<file path="src/rtl/ecc_hamming_74_pkg.sv">
// ecc_hamming_74_pkg: shared types and codeword layout for the (7,4) SEC-DED scrubber
package ecc_hamming_74_pkg;
    localparam int ECC_WORD_W = 8;
    localparam int POS_P1 = 0;
    localparam int POS_P2 = 1;
    localparam int POS_P4 = 3;
    localparam int POS_D0 = 2;
    localparam int POS_D1 = 4;
    localparam int POS_D2 = 5;
    localparam int POS_D3 = 6;
    typedef enum logic [2:0] {IDLE, HOST_RD, HOST_CHK, SCRUB_RD, SCRUB_CHK, SCRUB_WB} state_t;
    typedef enum logic {GRANT_HOST, GRANT_SCRUB} grant_t;
endpackage

</file>
<file path="src/rtl/ecc_hamming_74_scrubber_if.sv">
// ecc_hamming_74_scrubber_if: host read request/response channel
interface ecc_hamming_74_scrubber_if #(parameter int AW = 8);
    logic          host_rd_valid;
    logic          host_rd_ready;
    logic [AW-1:0] host_rd_addr;
    logic          host_rsp_valid;
    logic [3:0]    host_rsp_data;
    logic [1:0]    host_rsp_err;
    modport master (output host_rd_valid, host_rd_addr,
                    input  host_rd_ready, host_rsp_valid, host_rsp_data, host_rsp_err);
    modport slave  (input  host_rd_valid, host_rd_addr,
                    output host_rd_ready, host_rsp_valid, host_rsp_data, host_rsp_err);
endinterface

</file>
<file path="src/rtl/ecc_hamming_74_scrubber_decoder.sv">
// ecc_hamming_74_decoder: (7,4) Hamming syndrome, corrected data and SEC-DED classification
module ecc_hamming_74_decoder
    import ecc_hamming_74_pkg::*;
(
    input  logic [ECC_WORD_W-1:0] word,
    output logic [2:0]            syndrome,
    output logic [3:0]            data,
    output logic                  single_err,
    output logic                  double_err
);
    logic [6:0] cw_fix;
    assign syndrome = {word[POS_P4] ^ word[POS_D1] ^ word[POS_D2] ^ word[POS_D3],
                       word[POS_P2] ^ word[POS_D0] ^ word[POS_D2] ^ word[POS_D3],
                       word[POS_P1] ^ word[POS_D0] ^ word[POS_D1] ^ word[POS_D3]};
    assign cw_fix = word[6:0] ^ 7'((8'd1 << syndrome) >> 1);
    assign data = {cw_fix[POS_D3], cw_fix[POS_D2], cw_fix[POS_D1], cw_fix[POS_D0]};
    // Odd overall parity means one flipped bit, including the extra-parity bit itself
    assign single_err = ^word;
    assign double_err = !single_err && |syndrome;
endmodule

</file>
<file path="src/rtl/ecc_hamming_74_scrubber.sv">
// ecc_hamming_74_scrubber: RAM port owner arbitrating host reads and a background ECC scrubber
module ecc_hamming_74_scrubber
    import ecc_hamming_74_pkg::*;
#(
    parameter int AW             = 8,
    parameter int SCRUB_INTERVAL = 1024,
    parameter int CNT_W          = 16
) (
    input  logic                  clk,
    input  logic                  rst_n,
    input  logic                  scrub_en,
    input  logic                  clr_stat,
    ecc_hamming_74_scrubber_if.slave host,
    output logic                  mem_req,
    output logic                  mem_we,
    output logic [AW-1:0]         mem_addr,
    output logic [ECC_WORD_W-1:0] mem_wdata,
    input  logic [ECC_WORD_W-1:0] mem_rdata,
    output logic [CNT_W-1:0]      err_single_cnt,
    output logic [CNT_W-1:0]      err_double_cnt,
    output logic                  dbe_flag,
    output logic [AW-1:0]         dbe_addr,
    output logic                  scrub_busy
);
    localparam int IVL_W = $clog2(SCRUB_INTERVAL);
    state_t state, state_nx;
    grant_t last_grant;
    logic [IVL_W-1:0] ivl_cnt;
    logic ivl_wrap, scrub_pending, scrub_grant, host_grant, chk;
    logic [AW-1:0] scrub_addr, addr_q;
    logic [ECC_WORD_W-1:0] dec_word;
    logic [2:0] syndrome;
    logic [3:0] dec_data;
    logic single_err, double_err;
    logic [6:0] cw_fix;

    assign chk = state == HOST_CHK || state == SCRUB_CHK;
    assign dec_word = chk ? mem_rdata : '0;

    ecc_hamming_74_decoder u_dec (
        .word       (dec_word),
        .syndrome   (syndrome),
        .data       (dec_data),
        .single_err (single_err),
        .double_err (double_err)
    );

    assign cw_fix = mem_rdata[6:0] ^ 7'((8'd1 << syndrome) >> 1);
    assign ivl_wrap = ivl_cnt == IVL_W'(SCRUB_INTERVAL - 1);
    // Under contention the scrubber wins only if the host had the previous grant
    assign scrub_grant = state == IDLE && scrub_en && scrub_pending &&
                         (!host.host_rd_valid || last_grant == GRANT_HOST);
    assign host.host_rd_ready = state == IDLE && !scrub_grant;
    assign host_grant = host.host_rd_valid && host.host_rd_ready;
    assign mem_req = state inside {HOST_RD, SCRUB_RD, SCRUB_WB};
    assign mem_we = state == SCRUB_WB;
    assign mem_addr = addr_q;
    assign scrub_busy = state inside {SCRUB_RD, SCRUB_CHK, SCRUB_WB};

    always_comb begin
        state_nx = IDLE;
        case (state)
            IDLE:      state_nx = scrub_grant ? SCRUB_RD : host_grant ? HOST_RD : IDLE;
            HOST_RD:   state_nx = HOST_CHK;
            SCRUB_RD:  state_nx = SCRUB_CHK;
            SCRUB_CHK: state_nx = single_err ? SCRUB_WB : IDLE;
            default:   state_nx = IDLE;
        endcase
    end

    always_ff @(posedge clk or negedge rst_n) begin
        if (!rst_n) begin
            state                <= IDLE;
            last_grant           <= GRANT_SCRUB;
            ivl_cnt              <= '0;
            scrub_pending        <= 1'b0;
            scrub_addr           <= '0;
            addr_q               <= '0;
            mem_wdata            <= '0;
            host.host_rsp_valid  <= 1'b0;
            host.host_rsp_data   <= '0;
            host.host_rsp_err    <= '0;
            err_single_cnt       <= '0;
            err_double_cnt       <= '0;
            dbe_flag             <= 1'b0;
            dbe_addr             <= '0;
        end else begin
            state <= state_nx;
            if (scrub_en) ivl_cnt <= ivl_wrap ? '0 : ivl_cnt + 1'b1;
            scrub_pending <= (scrub_en && ivl_wrap) || (scrub_pending && state != SCRUB_RD);
            if (scrub_grant) begin
                last_grant <= GRANT_SCRUB;
                addr_q     <= scrub_addr;
            end else if (host_grant) begin
                last_grant <= GRANT_HOST;
                addr_q     <= host.host_rd_addr;
            end
            if (state == SCRUB_CHK) begin
                scrub_addr <= scrub_addr + 1'b1;
                mem_wdata  <= {^cw_fix, cw_fix};
            end
            host.host_rsp_valid <= state == HOST_CHK;
            if (state == HOST_CHK) begin
                host.host_rsp_data <= dec_data;
                host.host_rsp_err  <= {double_err, single_err};
            end
            if (clr_stat) begin
                err_single_cnt <= '0;
                err_double_cnt <= '0;
                dbe_flag       <= 1'b0;
                dbe_addr       <= '0;
            end else if (chk) begin
                if (single_err && !(&err_single_cnt)) err_single_cnt <= err_single_cnt + 1'b1;
                if (double_err && !(&err_double_cnt)) err_double_cnt <= err_double_cnt + 1'b1;
                if (double_err && !dbe_flag) begin
                    dbe_flag <= 1'b1;
                    dbe_addr <= addr_q;
                end
            end
        end
    end
endmodule

</file>
<file path="src/flat_wrapper.sv">
// flat-port wrapper written by rule: the top's interface ports become plain ports
module ecc_hamming_74_scrubber_flat import ecc_hamming_74_pkg::*;
#(
    parameter int AW             = 8,
    parameter int SCRUB_INTERVAL = 1024,
    parameter int CNT_W          = 16
)
  (clk, rst_n, scrub_en, clr_stat, mem_req, mem_we, mem_addr, mem_wdata, mem_rdata, err_single_cnt, err_double_cnt, dbe_flag, dbe_addr, scrub_busy, host_host_rd_valid, host_host_rd_addr, host_host_rd_ready, host_host_rsp_valid, host_host_rsp_data, host_host_rsp_err);
  ecc_hamming_74_scrubber_if #(.AW(AW)) host_i ();
  input  logic clk;
  input  logic rst_n;
  input  logic scrub_en;
  input  logic clr_stat;
  output logic mem_req;
  output logic mem_we;
  output logic [AW-1:0] mem_addr;
  output logic [ECC_WORD_W-1:0] mem_wdata;
  input  logic [ECC_WORD_W-1:0] mem_rdata;
  output logic [CNT_W-1:0] err_single_cnt;
  output logic [CNT_W-1:0] err_double_cnt;
  output logic dbe_flag;
  output logic [AW-1:0] dbe_addr;
  output logic scrub_busy;
  input wire logic [$bits(host_i.host_rd_valid)-1:0] host_host_rd_valid;
  input wire logic [$bits(host_i.host_rd_addr)-1:0] host_host_rd_addr;
  output wire logic [$bits(host_i.host_rd_ready)-1:0] host_host_rd_ready;
  output wire logic [$bits(host_i.host_rsp_valid)-1:0] host_host_rsp_valid;
  output wire logic [$bits(host_i.host_rsp_data)-1:0] host_host_rsp_data;
  output wire logic [$bits(host_i.host_rsp_err)-1:0] host_host_rsp_err;
  assign host_i.host_rd_valid = host_host_rd_valid;
  assign host_i.host_rd_addr = host_host_rd_addr;
  assign host_host_rd_ready = host_i.host_rd_ready;
  assign host_host_rsp_valid = host_i.host_rsp_valid;
  assign host_host_rsp_data = host_i.host_rsp_data;
  assign host_host_rsp_err = host_i.host_rsp_err;
  ecc_hamming_74_scrubber #(.AW(AW), .SCRUB_INTERVAL(SCRUB_INTERVAL), .CNT_W(CNT_W)) u_core (.clk(clk), .rst_n(rst_n), .scrub_en(scrub_en), .clr_stat(clr_stat), .host(host_i), .mem_req(mem_req), .mem_we(mem_we), .mem_addr(mem_addr), .mem_wdata(mem_wdata), .mem_rdata(mem_rdata), .err_single_cnt(err_single_cnt), .err_double_cnt(err_double_cnt), .dbe_flag(dbe_flag), .dbe_addr(dbe_addr), .scrub_busy(scrub_busy));
endmodule
</file>
<file path="config.mk">
export PLATFORM = ihp-sg13g2
export DESIGN_NAME = ecc_hamming_74_scrubber_flat
export DESIGN_NICKNAME = d
export VERILOG_FILES = /design/src/rtl/ecc_hamming_74_pkg.sv /design/src/rtl/ecc_hamming_74_scrubber_if.sv /design/src/rtl/ecc_hamming_74_scrubber_decoder.sv /design/src/rtl/ecc_hamming_74_scrubber.sv /design/src/flat_wrapper.sv
export SDC_FILE = /design/constraint.sdc
export NUM_CORES = 1
export LEC_CHECK = 0
export ABC_AREA = 1
export BUFFER_PORTS_ARGS = -buffer_cell sg13g2_buf_4
export CORE_UTILIZATION = 56
export CTS_BUF_LIST = sg13g2_buf_4 sg13g2_buf_8 sg13g2_buf_16
export DETAILED_ROUTE_END_ITERATION = 16
export HOLD_SLACK_MARGIN = 0.02
export MAX_ROUTING_LAYER = Metal4
export PLACE_DENSITY = 0.82
export SETUP_SLACK_MARGIN = 0.4
export SYNTH_ARGS = -nofsm -noshare
export SYNTH_HDL_FRONTEND = slang
export SYNTH_SLANG_ARGS = --single-unit
</file>
<file path="constraint.sdc">
create_clock -name clk -period 2.03 [get_ports clk]
set_input_delay 0.1015 -clock clk [delete_from_list [all_inputs] [get_ports clk]]
set_output_delay 0.1015 -clock clk [all_outputs]
set_load 0.03 [all_outputs]
</file>
<file path="ihp-sg13g2_excerpts/config.mk">
# From ihp-sg13g2/config.mk (excerpt)
# The design's config.mk overrides what is set with ?=.
export DONT_USE_CELLS += \
sg13g2_lgcp_1 \
sg13g2_sighold \
sg13g2_slgcp_1 \
sg13g2_dfrbp_2
export CORE_MARGIN ?= 17.5
export PLACE_DENSITY ?= 0.65
export MIN_ROUTING_LAYER    ?= Metal2
export MAX_ROUTING_LAYER    ?= Metal5
</file>
<file path="ihp-sg13g2_excerpts/tech.lef">
# From ihp-sg13g2/lef/sg13g2_tech.lef (excerpt)
LAYER Metal2
  TYPE ROUTING ;
  DIRECTION VERTICAL ;
  PITCH 0.48 ;
  WIDTH 0.20 ;
END Metal2
LAYER Metal3
  TYPE ROUTING ;
  DIRECTION HORIZONTAL ;
  PITCH 0.42 ;
  WIDTH 0.20 ;
END Metal3
LAYER Metal4
  TYPE ROUTING ;
  DIRECTION VERTICAL ;
  PITCH 0.48 ;
  WIDTH 0.20 ;
END Metal4
LAYER Metal5
  TYPE ROUTING ;
  DIRECTION HORIZONTAL ;
  PITCH 0.42 ;
  WIDTH 0.20 ;
END Metal5
# From ihp-sg13g2/lef/sg13g2_stdcell.lef (excerpt)
SITE CoreSite
  CLASS CORE ;
  SIZE 0.48 BY 3.78 ;
END CoreSite
</file>
<file path="ihp-sg13g2_excerpts/setRC.tcl">
# From ihp-sg13g2/setRC.tcl (excerpt)
# kohm/um and pF/um, for estimates until the routed wires are extracted.
set_layer_rc -layer Metal2 -resistance 2.53519E-03 -capacitance 1.69121E-04
set_layer_rc -layer Metal3 -resistance 1.54329E-03 -capacitance 1.82832E-04
set_layer_rc -layer Metal4 -resistance 6.31424E-04 -capacitance 1.66454E-04
set_layer_rc -layer Metal5 -resistance 6.84051E-04 -capacitance 8.57431E-05
set_wire_rc -signal -resistance 2.07259E-03 -capacitance 1.73072E-04
set_wire_rc -clock -resistance 2.48603E-03 -capacitance 1.44812E-04
</file>
<file path="ihp-sg13g2_excerpts/cells.lib">
/* Parts of the Liberty data used for synthesis and timing (excerpt, values as in the source). It
   holds, for a selection of cell families, the type with the most instances after synthesis of run
   1. Some cells of the worst setup path after synthesis of run 1 are included. Some of that path's
   arcs have their delay table, with only the index points near the path's slews and loads. Where
   several tables fit an arc's edges, the slowest sets its delay; tables that set no delay on this
   path are left out. The other tables are samples, cut to their first index points. Everything else
   is left out. */
/* ihp-sg13g2/lib/sg13g2_stdcell_typ_1p20V_25C.lib */
library (sg13g2_stdcell_typ_1p20V_25C) {
  delay_model : table_lookup;
  capacitive_load_unit (1,pf);
  leakage_power_unit : "1pW";
  time_unit : "1ns";
  voltage_unit : "1V";
  input_threshold_pct_fall : 50;
  input_threshold_pct_rise : 50;
  nom_temperature : 25;
  nom_voltage : 1.2;
  output_threshold_pct_fall : 50;
  output_threshold_pct_rise : 50;
  slew_lower_threshold_pct_fall : 20;
  slew_lower_threshold_pct_rise : 20;
  slew_upper_threshold_pct_fall : 80;
  slew_upper_threshold_pct_rise : 80;
  operating_conditions (sg13g2_stdcell_typ_1p20V_25C) {
    process : 1;
    temperature : 25;
    voltage : 1.2;
  }
  power_lut_template (POWER_7x7ds1) {
    variable_1 : input_transition_time;
    variable_2 : total_output_net_capacitance;
  }
  lu_table_template (TIMING_DELAY_7x7ds1) {
    variable_1 : input_net_transition;
    variable_2 : total_output_net_capacitance;
  }
  power_lut_template (passive_POWER_7x1ds1) {
    variable_1 : input_transition_time;
  }
  cell (sg13g2_a21oi_1) {
    area : 9.072;
    cell_leakage_power : 114.477;
    pin (Y) {
      direction : "output";
      function : "!((A1*A2)+B1)";
      timing () {
        related_pin : "B1";
        timing_sense : negative_unate;
        timing_type : combinational;
        when : "(A1 * !A2)";
        cell_rise (TIMING_DELAY_7x7ds1) {
          index_1 ("0.0186, 0.0966");
          index_2 ("0.001, 0.0234");
          values ( \
            "0.0442518, 0.177882", \
            "0.0714742, 0.213119" \
          );
        }
      }
    }
    pin (A1) {
      direction : "input";
      capacitance : 0.00301392;
    }
    pin (A2) {
      direction : "input";
      capacitance : 0.00304949;
    }
    pin (B1) {
      direction : "input";
      capacitance : 0.00287829;
    }
  }
  cell (sg13g2_buf_8) {
    area : 23.5872;
    pin (X) {
      direction : "output";
      function : "A";
      timing () {
        related_pin : "A";
        timing_sense : positive_unate;
        timing_type : combinational;
        cell_rise (TIMING_DELAY_7x7ds1) {
          index_1 ("0.0966, 0.174");
          index_2 ("0.001, 0.1872, 0.312");
          values ( \
            "0.0936785, 0.167695, 0.211413", \
            "0.118276, 0.194256, 0.23788" \
          );
        }
      }
    }
    pin (A) {
      direction : "input";
      capacitance : 0.00856578;
    }
  }
  cell (sg13g2_dfrbpq_1) {
    area : 48.9888;
    cell_leakage_power : 510.516;
    pin (Q) {
      direction : "output";
      function : "IQ";
      timing () {
        related_pin : "CLK";
        timing_sense : non_unate;
        timing_type : rising_edge;
        cell_rise (TIMING_DELAY_7x7ds1) {
          index_1 ("0.0186, 0.0966");
          index_2 ("0.039, 0.0648");
          values ( \
            "0.264872, 0.336742", \
            "0.303134, 0.374646" \
          );
        }
      }
    }
    pin (CLK) {
      direction : "input";
      capacitance : 0.00276968;
      internal_power () {
        rise_power (passive_POWER_7x1ds1) {
          index_1 ("0.0186, 0.0966, 0.174");
          values ( \
            "0.0110468, 0.0106605, 0.0106869" \
          );
        }
      }
    }
    pin (D) {
      direction : "input";
      capacitance : 0.00141962;
    }
    pin (RESET_B) {
      direction : "input";
      capacitance : 0.00508666;
    }
    ff (IQ,IQN) {
      clear : "RESET_B'";
      clocked_on : "CLK";
      next_state : "D";
    }
  }
  cell (sg13g2_inv_1) {
    area : 5.4432;
    cell_leakage_power : 63.0032;
    pin (Y) {
      direction : "output";
      function : "!(A)";
    }
    pin (A) {
      direction : "input";
      capacitance : 0.00286745;
    }
  }
  cell (sg13g2_nand2_1) {
    area : 7.2576;
    cell_leakage_power : 81.2456;
    pin (Y) {
      direction : "output";
      function : "!(A*B)";
      internal_power () {
        related_pin : "B";
        rise_power (POWER_7x7ds1) {
          index_1 ("0.0186, 0.0966, 0.174");
          index_2 ("0.001, 0.0234, 0.039");
          values ( \
            "0.00191815, 0.00206323, 0.00203896", \
            "0.00176814, 0.00192937, 0.00193448", \
            "0.00188254, 0.00186873, 0.00190522" \
          );
        }
      }
    }
    pin (A) {
      direction : "input";
      capacitance : 0.00288593;
    }
    pin (B) {
      direction : "input";
      capacitance : 0.00297812;
    }
  }
  cell (sg13g2_nand2_2) {
    area : 10.8864;
    pin (Y) {
      direction : "output";
      function : "!(A*B)";
      timing () {
        related_pin : "B";
        timing_sense : negative_unate;
        timing_type : combinational;
        cell_fall (TIMING_DELAY_7x7ds1) {
          index_1 ("0.0966, 0.174, 0.3294, 0.6408");
          index_2 ("0.001, 0.0468");
          values ( \
            "0.0573555, 0.170153", \
            "0.0707263, 0.201703", \
            "0.0874377, 0.253501", \
            "0.109149, 0.33448" \
          );
        }
      }
    }
    pin (A) {
      direction : "input";
      capacitance : 0.00559162;
    }
    pin (B) {
      direction : "input";
      capacitance : 0.00571313;
    }
  }
  cell (sg13g2_o21ai_1) {
    area : 9.072;
    cell_leakage_power : 126.64;
    pin (Y) {
      direction : "output";
      function : "!((A1+A2)*B1)";
      timing () {
        related_pin : "A2";
        timing_sense : negative_unate;
        timing_type : combinational;
        cell_rise (TIMING_DELAY_7x7ds1) {
          index_1 ("0.0186, 0.0966, 0.174");
          index_2 ("0.001, 0.0234");
          values ( \
            "0.0584838, 0.216364", \
            "0.0878974, 0.251992", \
            "0.108542, 0.286795" \
          );
        }
      }
    }
    pin (A1) {
      direction : "input";
      capacitance : 0.00337155;
    }
    pin (A2) {
      direction : "input";
      capacitance : 0.0033406;
    }
    pin (B1) {
      direction : "input";
      capacitance : 0.00320963;
    }
  }
}
</file>
* Word-level counts from Yosys, hierarchy flattened
Index checks and enable logic that the tools add are counted.
** Storage, ports and cells
- Flip-flop bits (word level) :: 87
- Output and inout bits :: 68
- Logic and storage cells :: 96
** Operators by class
- Add/sub/neg operators :: 4
- Equality and inequality tests :: 7
- Shift-type cells :: 1
- Multiplexer cells :: 22
- Bitwise gates (word level) :: 12
- Reduce and logical (&&, ||, !) cells :: 36
** Operators with widths (number)
- $mux 16 :: 6
- $mux 8 :: 6
- $add 16x1->16 const B :: 2
- $reduce_and 16->1 :: 2
- $xor 7x7->7 :: 2
- $pmux 3 s4 :: 1
- $logic_and 1x1->1 :: 11
- $add 10x1->10 const B :: 1
- $eq 10x10->1 const B :: 1
- $mux 10 :: 1
- $reduce_bool 2->1 :: 5
- $xor 1x1->1 :: 9
- $add 8x1->8 const B :: 1
- $reduce_xor 8->1 :: 1
- $shl 1x3->8 const A :: 1
- $reduce_xor 7->1 :: 1
- $eq 3x2->1 const B :: 2
- $eq 3x3->1 const B :: 2
- $logic_not 1->1 :: 6
- $mux 1 :: 6
- $mux 3 :: 2
- $reduce_and 2->1 :: 3
- $reduce_bool 3->1 :: 2
- $eq 3x1->1 const B :: 1
- other kinds (5) :: 7

* Depth between registers and ports, before layout
Gate-level depths: netlist of run 1.
- Depth after elaboration :: 12
- Depth in mapped cells :: 21

* Cells and area by module
Synthesis of run 1 repeated with hierarchy kept, for this count alone.
** Unflattened totals
- Cells, all modules :: 555
- Area total of the unflattened synthesis :: 8388.0 sq um
** By module, submodules not included
- ecc_hamming_74_scrubber :: times used 1, cells an instance 504, area each 7889.0 sq um, seq. area each 4262.0 sq um
- ecc_hamming_74_decoder :: times used 1, cells an instance 51, area each 499.0 sq um, seq. area each 0.0 sq um

* Least setup slack after synthesis of run 1
No wires, ideal clock.
- Path kind :: reg-to-reg
- From :: register u_core.err_single_cnt[0]
- To :: register u_core.err_single_cnt[13]
- Arrival time :: 1.707 ns
- Required time :: 1.907 ns
- Path slack :: 0.201 ns
- Stages on the path, launching flop included :: 21
- Buffers on the path :: 2
- Cells stage by stage :: dfrbpq_1 nand2_2 nor2b_2 nand2_2 nor2_2 nand2_2 nor2_2 nand2_2 nor2_2 nand2_2 nor2_2 nand2_2 nor3_2 nand2_1 o21ai_1 buf_8 inv_8 buf_16 nand2_1 nand2_2 a21oi_1
** Between the ends
- Cells in the longest elaborated chain, start to end :: 5
- Elaborated cells between the ends (all ways) :: 9
** RTL lines
- start: declaration :: line ecc_hamming_74_scrubber.sv:19 : output logic [CNT_W-1:0] err_single_cnt,
- start signal: assignment :: line ecc_hamming_74_scrubber.sv:113 : if (single_err && !(&err_single_cnt)) err_single_cnt <= err_single_cnt + 1'b1;
- branches (longest 5 deep; another with $add 16x1->16)
Several ways; the timed one is not identified. The select of a mux whose other input is x is not followed.
A chain may end at the register's enable or synchronous reset.

* Worst setup path in the final report of run 1
- From :: register u_core.err_single_cnt[0]
- To :: register u_core.err_single_cnt[14]
Same word-level chain as after synthesis.

* Use of the excerpt's cells after synthesis of run 1
** Instances and area
- nand2_1 :: number 113, area of all instances 820.1 sq um
- dfrbpq_1 :: number 87, area of all instances 4262.0 sq um
- inv_1 :: number 63, area of all instances 342.9 sq um
- a21oi_1 :: number 59, area of all instances 535.2 sq um
- o21ai_1 :: number 51, area of all instances 462.7 sq um
- nand2_2 :: number 14, area of all instances 152.4 sq um
- buf_8 :: number 1, area of all instances 23.6 sq um
- types not in the excerpt (18) :: number 156, area of all instances 1611.1 sq um
- total :: number 544, area of all instances 8210.1 sq um

* Worst setup path after synthesis of run 1, arc by arc
No wires, ideal clock.
** Launch
- Path kind :: reg-to-reg
- Launch clock arrival :: 0.0000 ns
** Arc by arc
- dfrbpq_1 :: timing arc CLK to Q, edges rise to rise, slew at the input 0.0000 ns, load capacitance 0.0413 pF, cell delay 0.2620 ns, output arrival 0.2620 ns
- nand2_2 :: timing arc B to Y, edges rise to fall, slew at the input 0.1746 ns, load capacitance 0.0116 pF, cell delay 0.1012 ns, output arrival 0.3632 ns
- nor2b_2 :: timing arc A to Y, edges fall to rise, slew at the input 0.0700 ns, load capacitance 0.0088 pF, cell delay 0.0691 ns, output arrival 0.4323 ns
- nand2_2 :: timing arc A to Y, edges rise to fall, slew at the input 0.0628 ns, load capacitance 0.0077 pF, cell delay 0.0560 ns, output arrival 0.4883 ns
- nor2_2 :: timing arc B to Y, edges fall to rise, slew at the input 0.0514 ns, load capacitance 0.0088 pF, cell delay 0.0654 ns, output arrival 0.5536 ns
- nand2_2 :: timing arc A to Y, edges rise to fall, slew at the input 0.0593 ns, load capacitance 0.0120 pF, cell delay 0.0655 ns, output arrival 0.6191 ns
- nor2_2 :: timing arc B to Y, edges fall to rise, slew at the input 0.0633 ns, load capacitance 0.0119 pF, cell delay 0.0797 ns, output arrival 0.6988 ns
- nand2_2 :: timing arc A to Y, edges rise to fall, slew at the input 0.0731 ns, load capacitance 0.0120 pF, cell delay 0.0700 ns, output arrival 0.7688 ns
- nor2_2 :: timing arc B to Y, edges fall to rise, slew at the input 0.0633 ns, load capacitance 0.0119 pF, cell delay 0.0797 ns, output arrival 0.8485 ns
- nand2_2 :: timing arc A to Y, edges rise to fall, slew at the input 0.0731 ns, load capacitance 0.0120 pF, cell delay 0.0700 ns, output arrival 0.9186 ns
- nor2_2 :: timing arc B to Y, edges fall to rise, slew at the input 0.0633 ns, load capacitance 0.0119 pF, cell delay 0.0797 ns, output arrival 0.9983 ns
- nand2_2 :: timing arc A to Y, edges rise to fall, slew at the input 0.0731 ns, load capacitance 0.0105 pF, cell delay 0.0661 ns, output arrival 1.0644 ns
- nor3_2 :: timing arc C to Y, edges fall to rise, slew at the input 0.0591 ns, load capacitance 0.0089 pF, cell delay 0.0948 ns, output arrival 1.1592 ns
- nand2_1 :: timing arc A to Y, edges rise to fall, slew at the input 0.0972 ns, load capacitance 0.0032 pF, cell delay 0.0639 ns, output arrival 1.2231 ns
- o21ai_1 :: timing arc A2 to Y, edges fall to rise, slew at the input 0.0482 ns, load capacitance 0.0087 pF, cell delay 0.1248 ns, output arrival 1.3479 ns
- buf_8 :: timing arc A to X, edges rise to rise, slew at the input 0.1242 ns, load capacitance 0.0505 pF, cell delay 0.1223 ns, output arrival 1.4702 ns
- inv_8 :: timing arc A to Y, edges rise to fall, slew at the input 0.0425 ns, load capacitance 0.0283 pF, cell delay 0.0302 ns, output arrival 1.5004 ns
- buf_16 :: timing arc A to X, edges fall to fall, slew at the input 0.0211 ns, load capacitance 0.0298 pF, cell delay 0.0694 ns, output arrival 1.5699 ns
- nand2_1 :: timing arc A to Y, edges fall to rise, slew at the input 0.0217 ns, load capacitance 0.0087 pF, cell delay 0.0458 ns, output arrival 1.6157 ns
- nand2_2 :: timing arc A to Y, edges rise to fall, slew at the input 0.0517 ns, load capacitance 0.0028 pF, cell delay 0.0410 ns, output arrival 1.6566 ns
- a21oi_1 :: timing arc B1 to Y, edges fall to rise, slew at the input 0.0277 ns, load capacitance 0.0014 pF, cell delay 0.0499 ns, output arrival 1.7065 ns
** End of the path
- Arrival time :: 1.7065 ns
- Required time :: 1.9073 ns
- Path slack :: 0.2008 ns

==> run_results.csv, run 1 <==
group,metric,value,unit
outcome,status,"finished with violations",
outcome,failed_checks,"fanout limit, setup timing",
die,initial_core_util,58.2,%
drt,drt_first_pass_iters,5,
cts,clk_root_buffer_cell,"sg13g2_buf_4",
sta,final_max_slew_viol_count,0,
cts,htree_num_levels,4,
worst_setup_path,worst-path-max-fanout,2,
logic_synthesis,synth_compound_gate_area_share,12.6,%
job,maxCapViolCount,0,
logic_synthesis,synth_cell_type_count,25,
worst_setup_path,critical_path_arrival,2.69,ns
sta,fin_tns_setup,-6.12,ns
place,number_of_placed_instances_with_taps_included,649,
global_route,global_route_wire_length_before_repair,40500,um
worst_setup_path,path_buf_inv,4,
worst_setup_path,beginning_of_the_worst_register_to_register_path,"u_core.err_single_cnt[0]$_DFFE_PN0P_",
drt,via_per_inst,7.02,
logic_synthesis,ys_ff_latch,87,
drt,ant_nets,0,
drt,vias,6650,
sta,report.final.setup_viol,32,
drt,finalWirelength,36500,um
sta,final_worst_path_period_share,116,%
drt,detail_route.wl_per_cell,38.5,um
power_and_ir_drop,leakagePower,220,nW
cts,cts.clk_slew.worst_paths,0.04,ns
logic_synthesis,post_synth_and_or_nand_nor_area_fraction,23.1,%
power_and_ir_drop,power_frac_comb,43.4,%
global_route,groute.usage.overall,20.8,%
layout,area_growth,66.2,%
cts,worstSkewPairLatency,0.48,ns
worst_setup_path,timing.reg2reg.worst_path_depth,19,
worst_setup_path,critical_path.max_stage_delay,0.24,ns
hold_path,worstHoldStart,"mem_rdata[1]",
hold_path,worstHoldEndpoint,"u_core.mem_wdata[1]$_DFFE_PN0P_",
worst_setup_path,cpLargestDelayFamily,"simple AND/OR/NAND/NOR gates",
layout,layout-drive-gt1-share,38.0,%
worst_setup_path,r2r_end,"u_core.err_single_cnt[14]$_DFFE_PN0P_",
logic_synthesis,postSynthNetCount,565,
place,port-buffer-count,88,
worst_setup_path,worst-setup-path-type,"flip-flop to flip-flop",
logic_synthesis,muxShareOfSynthArea,0,%
logic_synthesis,syn_area,8210,um^2
sta,number_of_max_fanout_violations_in_the_final_report,1,
cts,cts.sinks,87,
power_and_ir_drop,pwr_density_cell,663,nW/um^2
cts,cts_tree,"done",
cts,cts_made_buffers,17,
sta,max_clock_freq,425,MHz
power_and_ir_drop,seq_power_share,35.4,%
die,taps,0,
place,gpl.final_weighted_congestion,0.635,
drt,drtIter0Drc,1208,
die,floorplan.io_pins,89,
global_route,grt_overflow_total,0,
die,die_height,156,um
logic_synthesis,synth_comb_area_leader,"simple AND/OR/NAND/NOR gates",
logic_synthesis,post_synth_inst_count,544,
die,placement_rows,31,
layout,layout.nets,956,
global_route,grt_antenna_before_repair,0,
layout,diodes,0,
worst_setup_path,setup.worst_path.end_class,"flip-flop",
place,place_hpwl,12400,um
sta,layout_setup_ws,-0.322,ns
logic_synthesis,synthesis.yosys.warnings,1,
die,fp.dieW,156,um
power_and_ir_drop,power.share.switching,36.2,%
logic_synthesis,synth_xor_xnor_area_share,4.95,%
sta,rsz0062_at_grt,"true",
layout,stdcell_count,947,
power_and_ir_drop,netSwitchingPower,3.28,mW
logic_synthesis,syn_avg_cell_area,15.1,um^2
sta,max_slew_margin,86.2,%
sta,fin_worst_skew,0.0172,ns
global_route,vias_in_the_first_global_route,5543,
power_and_ir_drop,clock_power_share,21.2,%
hold_path,hold_path_class,"input pin to flip-flop",
sta,worst_pin_slew,0.347,ns
power_and_ir_drop,power_report.internal_total,5.77,mW
die,floorplan.die_area,24400,um^2
global_route,grt_start_max_net_pins,17,
worst_setup_path,critical_path.cell_chain,"nand2_2 -> nor2b_2 -> nand2_2 -> nor2_2 -> nand2_2 -> nor2_2 -> nand2_2 -> nor2_2 -> nand2_2 -> nor2_2 -> nand2_2 -> nor3_2 -> buf_1 -> buf_1 -> buf_1 -> buf_2 -> nand3_1 -> o21ai_1 -> a21oi_2",
sta,fin_crit,2.35,ns
die,core_area,14100,um^2
drt,drc,0,
sta,hold_viol,0,
worst_setup_path,required,2.36,ns
cts,cts-root-to-sink-buffers,2,
worst_setup_path,r2r_slack,-0.32,ns
power_and_ir_drop,ir_worst_vdd,0.0150,V
worst_setup_path,timing.critical_path.mode_cell,"sg13g2_nand2_2",
worst_setup_path,cp_slowest_cell,"sg13g2_o21ai_1",
hold_path,timing.hold.worst_path_depth,4,
logic_synthesis,yosysSeqAreaShare,51.9,%
worst_setup_path,crit_path_launch_type,"flip-flop",
[cells by family (layout without fill, tap and decap cells)]
| group | count (synthesis) | in the layout |
|---|---|---|
| DFF | 87 | 87 |
| and+or+nand+nor | 231 | 231 |
| buffers and inverters | 85 | 488 |
| xor gates and xnor gates | 28 | 28 |
| AOI/OAI and AO/OA | 113 | 113 |
[worst min-delay path, stage by stage]
cell and delay [ns]:
sg13g2_buf_4 0.08, sg13g2_inv_1 0.09, sg13g2_xnor2_1 0.15, sg13g2_a21oi_1 0.07
[through the flow]
| stage | utilization (%) | hold slack, ns | setup WS (ns) | instance area, um^2 | total power [mW] |
|---|---|---|---|---|---|
| floorplan | - | 0.180 | 0.264 | 8270 | 4.72 |
| global placement | 67.8 | 0.256 | 0.0901 | 9570 | 5.29 |
| detailed placement | 67.8 | 0.264 | -0.0886 | 9570 | 5.37 |
| CTS | 88.7 | 0.0211 | 0.262 | 12500 | 7.89 |
| global route | 96.6 | 0.0593 | -0.332 | 13600 | 9.25 |
| finish | 96.6 | 0.0533 | -0.322 | 13600 | 9.05 |
[power groups by stage]
stage | clock network, mW | logic, mW | registers (mW)
after global placement | 0 | 2.13 | 3.16
final | 1.92 | 3.93 | 3.21
after detailed placement | 0 | 2.20 | 3.17
after floorplan | 0 | 1.32 | 3.40
after CTS | 1.81 | 2.94 | 3.14
after global routing | 1.97 | 4.06 | 3.22
[Yosys cell counts]
| cell | count | area share (%) |
|---|---|---|
| sg13g2_inv_2 | 4 | 0.35 |
| sg13g2_nand2_1 | 113 | 10 |
| sg13g2_nand2_2 | 14 | 1.9 |
| sg13g2_a22oi_1 | 1 | 0.13 |
| sg13g2_o21ai_1 | 51 | 5.6 |
| sg13g2_buf_1 | 10 | 0.88 |
| sg13g2_nand2b_1 | 8 | 0.88 |
| sg13g2_nor3_1 | 6 | 0.66 |
| sg13g2_and2_1 | 5 | 0.55 |
| sg13g2_nor2_1 | 38 | 3.4 |
| sg13g2_nor2b_1 | 10 | 1.1 |
| sg13g2_inv_8 | 1 | 0.22 |
| sg13g2_buf_4 | 5 | 0.88 |
| sg13g2_a21oi_1 | 59 | 6.5 |
| sg13g2_a21oi_2 | 2 | 0.35 |
| sg13g2_xor2_1 | 7 | 1.2 |
| sg13g2_inv_1 | 63 | 4.2 |
| sg13g2_dfrbpq_1 | 87 | 52 |
| sg13g2_buf_16 | 1 | 0.55 |
| sg13g2_buf_8 | 1 | 0.29 |
| sg13g2_nor2_2 | 11 | 1.5 |
| sg13g2_nor3_2 | 3 | 0.60 |
| sg13g2_xnor2_1 | 21 | 3.7 |
| sg13g2_nand3_1 | 20 | 2.2 |
| sg13g2_nor2b_2 | 3 | 0.46 |
[area by class of cell]
| class | instances | area, um^2 |
|---|---|---|
| flip-flops and latches | 87 | 4280 |
| repair buffers | 389 | 4250 |
| multi-input cells | 372 | 3870 |
| clock buffers | 17 | 740 |
| fillers | 173 | 475 |
| inverters | 68 | 430 |
| clock inverters | 14 | 76.2 |
[state kept, by name (all words and copies together) (netlist names)]
register	count
u_core.dbe_addr	8
u_core.dbe_flag	1
u_core.err_double_cnt	16
u_core.err_single_cnt	16
u_core.host.host_rsp_data	4
u_core.host.host_rsp_err	2
u_core.host.host_rsp_valid	1
u_core.ivl_cnt	10
u_core.last_grant	1
u_core.mem_addr	8
u_core.mem_wdata	8
u_core.scrub_addr	8
u_core.scrub_pending	1
u_core.state	3
[worst max-delay path by stage]
stage	start	to	slack, ns	depth (start not counted)
2_1_floorplan	u_core.err_single_cnt[0]$_DFFE_PN0P_	u_core.err_single_cnt[13]$_DFFE_PN0P_	0.26	20
3_3_place_gp	u_core.err_single_cnt[0]$_DFFE_PN0P_	u_core.err_single_cnt[3]$_DFFE_PN0P_	0.09	19
3_5_place_dp	u_core.err_single_cnt[0]$_DFFE_PN0P_	u_core.err_single_cnt[12]$_DFFE_PN0P_	-0.09	19
4_1_cts	u_core.err_single_cnt[1]$_DFFE_PN0P_	u_core.err_single_cnt[5]$_DFFE_PN0P_	0.26	19
5_1_grt	u_core.err_single_cnt[0]$_DFFE_PN0P_	u_core.err_single_cnt[9]$_DFFE_PN0P_	-0.33	20
6_report	u_core.err_single_cnt[0]$_DFFE_PN0P_	u_core.err_single_cnt[14]$_DFFE_PN0P_	-0.32	19
[placed cells by master, fill, tap and decap left out, drive strengths merged, types with 8 or more instances in the layout]
| cell | instances |
|---|---|
| nand2 | 127 |
| nand3 | 20 |
| buf | 390 |
| xnor2 | 21 |
| nor2 | 49 |
| dfrbpq | 87 |
| dlygate4sd3 | 16 |
| a21oi | 61 |
| nor2b | 13 |
| nand2b | 8 |
| inv | 82 |
| o21ai | 51 |
| nor3 | 9 |
[layer usage]
layer / global-route usage [%] / vias to the layer above / wire [um]
Metal4: 4.74 / 0 / 7370
Metal5: - / - / 0
Metal1: - / 2597 / -
Metal3: 18.7 / 906 / 13600
Metal2: 39.5 / 3147 / 15500
[repair_timing]
action / CTS / global route
cloned: 0 / 0
endpoints found under the hold margin: 45 / 0
setup buffers: 217 / 34
gates resized for setup: 67 / 169
endpoints found under the setup margin: 44 / 46
hold buffers: 16 / 0
pin swaps: 49 / 61
Power figures use the tool's default switching activity.
==> run 2, diff against run 1 <==
==> constraint.sdc (replaced) <==
create_clock -name clk -period 2.6 [get_ports clk]
set_input_delay 0.13 -clock clk [delete_from_list [all_inputs] [get_ports clk]]
set_output_delay 0.13 -clock clk [all_outputs]
set_load 0.03 [all_outputs]
==> run 2 against run 1 <==
The flow finishes with violations (fanout limit); first-iteration DRC count decreased by 73%; die area unchanged; final cell count decreased by 26%; sequential share of layout area increased by 8.7 points; via count decreased by 40%; critical endpoint is now u_core.err_single_cnt[8]$_DFFE_PN0P_; global-route usage decreased by 7.9 points; cell area decreased by 22%; clock power decreased by 29%; largest power group is now registers; core utilization decreased by 21 points; critical path depth increased by 1; sequential power decreased by 23%.
==> run_results.csv, run 2 (synthesis results as in run 1) <==
group,metric,value,unit
worst_setup_path,timing.critical_path.mode_cell,"sg13g2_nand2_2",
layout,layout.nets,711,
drt,metal4_wirelength,545,um
die,placement_rows,31,
worst_setup_path,start_point_of_the_critical_path,"u_core.err_single_cnt[0]$_DFFE_PN0P_",
cts,cts_made_buffers,17,
worst_setup_path,beginning_of_the_worst_register_to_register_path,"u_core.err_single_cnt[0]$_DFFE_PN0P_",
worst_setup_path,cp_slowest_cell,"sg13g2_dfrbpq_1",
die,core_area,14100,um^2
layout,mostFrequentLayoutCell,"sg13g2_nand2_1",
drt,finalWirelength,16300,um
drt,vias,3980,
sta,fin_worst_skew,0.00408,ns
worst_setup_path,worst-setup-path-type,"flip-flop to flip-flop",
die,die_height,156,um
worst_setup_path,critical_path.max_stage_delay,0.22,ns
sta,number_of_max_fanout_violations_in_the_final_report,1,
worst_setup_path,timing.reg2reg.worst_path_depth,20,
layout,sequential_cell_area,4270,um^2
drt,drtIter0Drc,329,
layout,reg.largest.list,"u_core.err_double_cnt x16, u_core.err_single_cnt x16, u_core.ivl_cnt x10",
global_route,grt_antenna_before_repair,0,
place,place_hpwl,12100,um
outcome,status,"finished with violations",
worst_setup_path,critical_path.cell_chain,"nand2_2 -> nor2b_2 -> nand2_2 -> nor2_2 -> nand2_2 -> nor2_2 -> nand2_2 -> nor2_2 -> nand2_2 -> nor2_2 -> nand2_2 -> nor3_2 -> nand2_1 -> o21ai_1 -> buf_2 -> inv_8 -> buf_2 -> buf_8 -> a21oi_1 -> and2_1",
cts,cts-root-to-sink-buffers,2,
job,maxCapViolCount,0,
cts,worstSkewPairLatency,0.45,ns
die,floorplan.die_area,24400,um^2
sta,rsz0062_at_grt,"false",
worst_setup_path,r2r_end,"u_core.err_single_cnt[8]$_DFFE_PN0P_",
worst_setup_path,required,2.94,ns
cts,cts_tree,"done",
sta,report.final.setup_viol,0,
outcome,failed_checks,"fanout limit",
layout,utilization,75.4,%
drt,total_routed_wire_length_on_the_metal2_layer,9260,um
die,taps,0,
layout,most-common-layout-cells,"111 x sg13g2_nand2_1, 89 x sg13g2_buf_4, 84 x sg13g2_dfrbpq_1, 71 x sg13g2_inv_1, 59 x sg13g2_a21oi_1",
hold_path,timing.hold.worst_path_depth,4,
sta,final_worst_path_period_share,80.9,%
drt,highest-signal-layer,"Metal4",
layout,layout-drive-gt1-share,22.7,%
worst_setup_path,crit_path_launch_type,"flip-flop",
cts,htree_num_levels,4,
layout,area_growth,29.6,%
sta,worst_pin_slew,0.326,ns
hold_path,worstHoldEndpoint,"u_core.host.host_rsp_data[1]$_DFFE_PN0P_",
worst_setup_path,critical_path_arrival,2.44,ns
place,gpl.final_weighted_congestion,0.620,
layout,diodes,0,
place,port-buffer-count,88,
global_route,grt_overflow_total,0,
global_route,grt_start_max_net_pins,17,
sta,hold_viol,0,
power_and_ir_drop,leakagePower,316,nW
hold_path,worstHoldStart,"mem_rdata[4]",
global_route,vias_in_the_first_global_route,3952,
sta,max_clock_freq,475,MHz
layout,multi_input_area,3350,um^2
cts,cts.sinks,87,
drt,drt_first_pass_iters,5,
drt,metal3_length,6500,um
worst_setup_path,setup.worst_path.end_class,"flip-flop",
power_and_ir_drop,pwr_density_cell,533,nW/um^2
worst_setup_path,r2r_slack,0.50,ns
worst_setup_path,worst-path-max-fanout,6,
die,fp.dieW,156,um
drt,via_per_inst,5.71,
die,floorplan.io_pins,89,
cts,cts.clk_slew.worst_paths,0.04,ns
sta,final_max_slew_viol_count,0,
drt,detail_route.wl_per_cell,23.4,um
sta,max_slew_margin,87.0,%
die,initial_core_util,58.2,%
global_route,global_route_wire_length_before_repair,26000,um
sta,fin_crit,2.10,ns
drt,ant_nets,0,
drt,drc,0,
sta,fin_tns_setup,0,ns
hold_path,hold_path_class,"input pin to flip-flop",
global_route,groute.usage.overall,12.9,%
power_and_ir_drop,ir_worst_vdd,0.00718,V
layout,fillCellCount,549,
cts,clk_root_buffer_cell,"sg13g2_buf_4",
run 2: power by group:
group | switching, mW | internal (mW) | total [mW]
combinational | 1.13 | 0.708 | 1.84
clock | 0.420 | 0.949 | 1.37
sequential | 0.158 | 2.30 | 2.46
run 2: metrics by stage:
stage	cells	setup slack, ns	total power, mW	hold slack, ns	cell area [um^2]
6_report	697	0.496	5.67	0.0365	10600
2_1_floorplan	544	0.771	3.64	0.209	8210
4_1_cts	689	0.420	5.57	0.0338	10500
5_1_grt	697	0.351	5.95	0.0314	10600
3_5_place_dp	648	0.428	4.17	0.268	9510
3_3_place_gp	648	0.501	4.10	0.258	9510
run 2: critical path: cells and delay by family (launching register included):
kind	cells	cell delay [ns]
AO/OA/AOI/OAI	2	0.17
AND/OR/NAND/NOR	14	1.23
buffers and inverters	4	0.35
flip-flops	1	0.22
run 2: worst max path at each step:
stage / to / slack [ns] / depth (start not counted)
finish: u_core.err_single_cnt[8]$_DFFE_PN0P_ / 0.50 / 20
global route: u_core.err_single_cnt[8]$_DFFE_PN0P_ / 0.35 / 20
CTS: u_core.err_double_cnt[9]$_DFFE_PN0P_ / 0.42 / 15
detailed placement: u_core.err_double_cnt[3]$_DFFE_PN0P_ / 0.43 / 15
global placement: u_core.err_double_cnt[7]$_DFFE_PN0P_ / 0.50 / 16
floorplan: u_core.err_single_cnt[13]$_DFFE_PN0P_ / 0.77 / 20
run 2: area by class of cell:
class	count	area share, %
Clock buffer	17	6.96
Clock inverter	9	0.460
Inverter	68	3.68
Multi-Input combinational cell	372	31.5
Sequential cell	87	40.1
Timing Repair Buffer	144	17.3
run 2: metal layers:
layer | vias to the layer above | track usage [%]
Metal1 | 2090 | -
Metal2 | 1786 | 25.3
Metal3 | 104 | 13.2
Metal4 | 0 | 0.0752
Metal5 | - | -
run 2: repair_timing:
action	CTS	global route
hold buffers	14	0
pin swaps	1	5
setup buffers	1	8
setup endpoints to repair	2	30
endpoints found under the hold margin	35	0
gates resized for setup	0	15
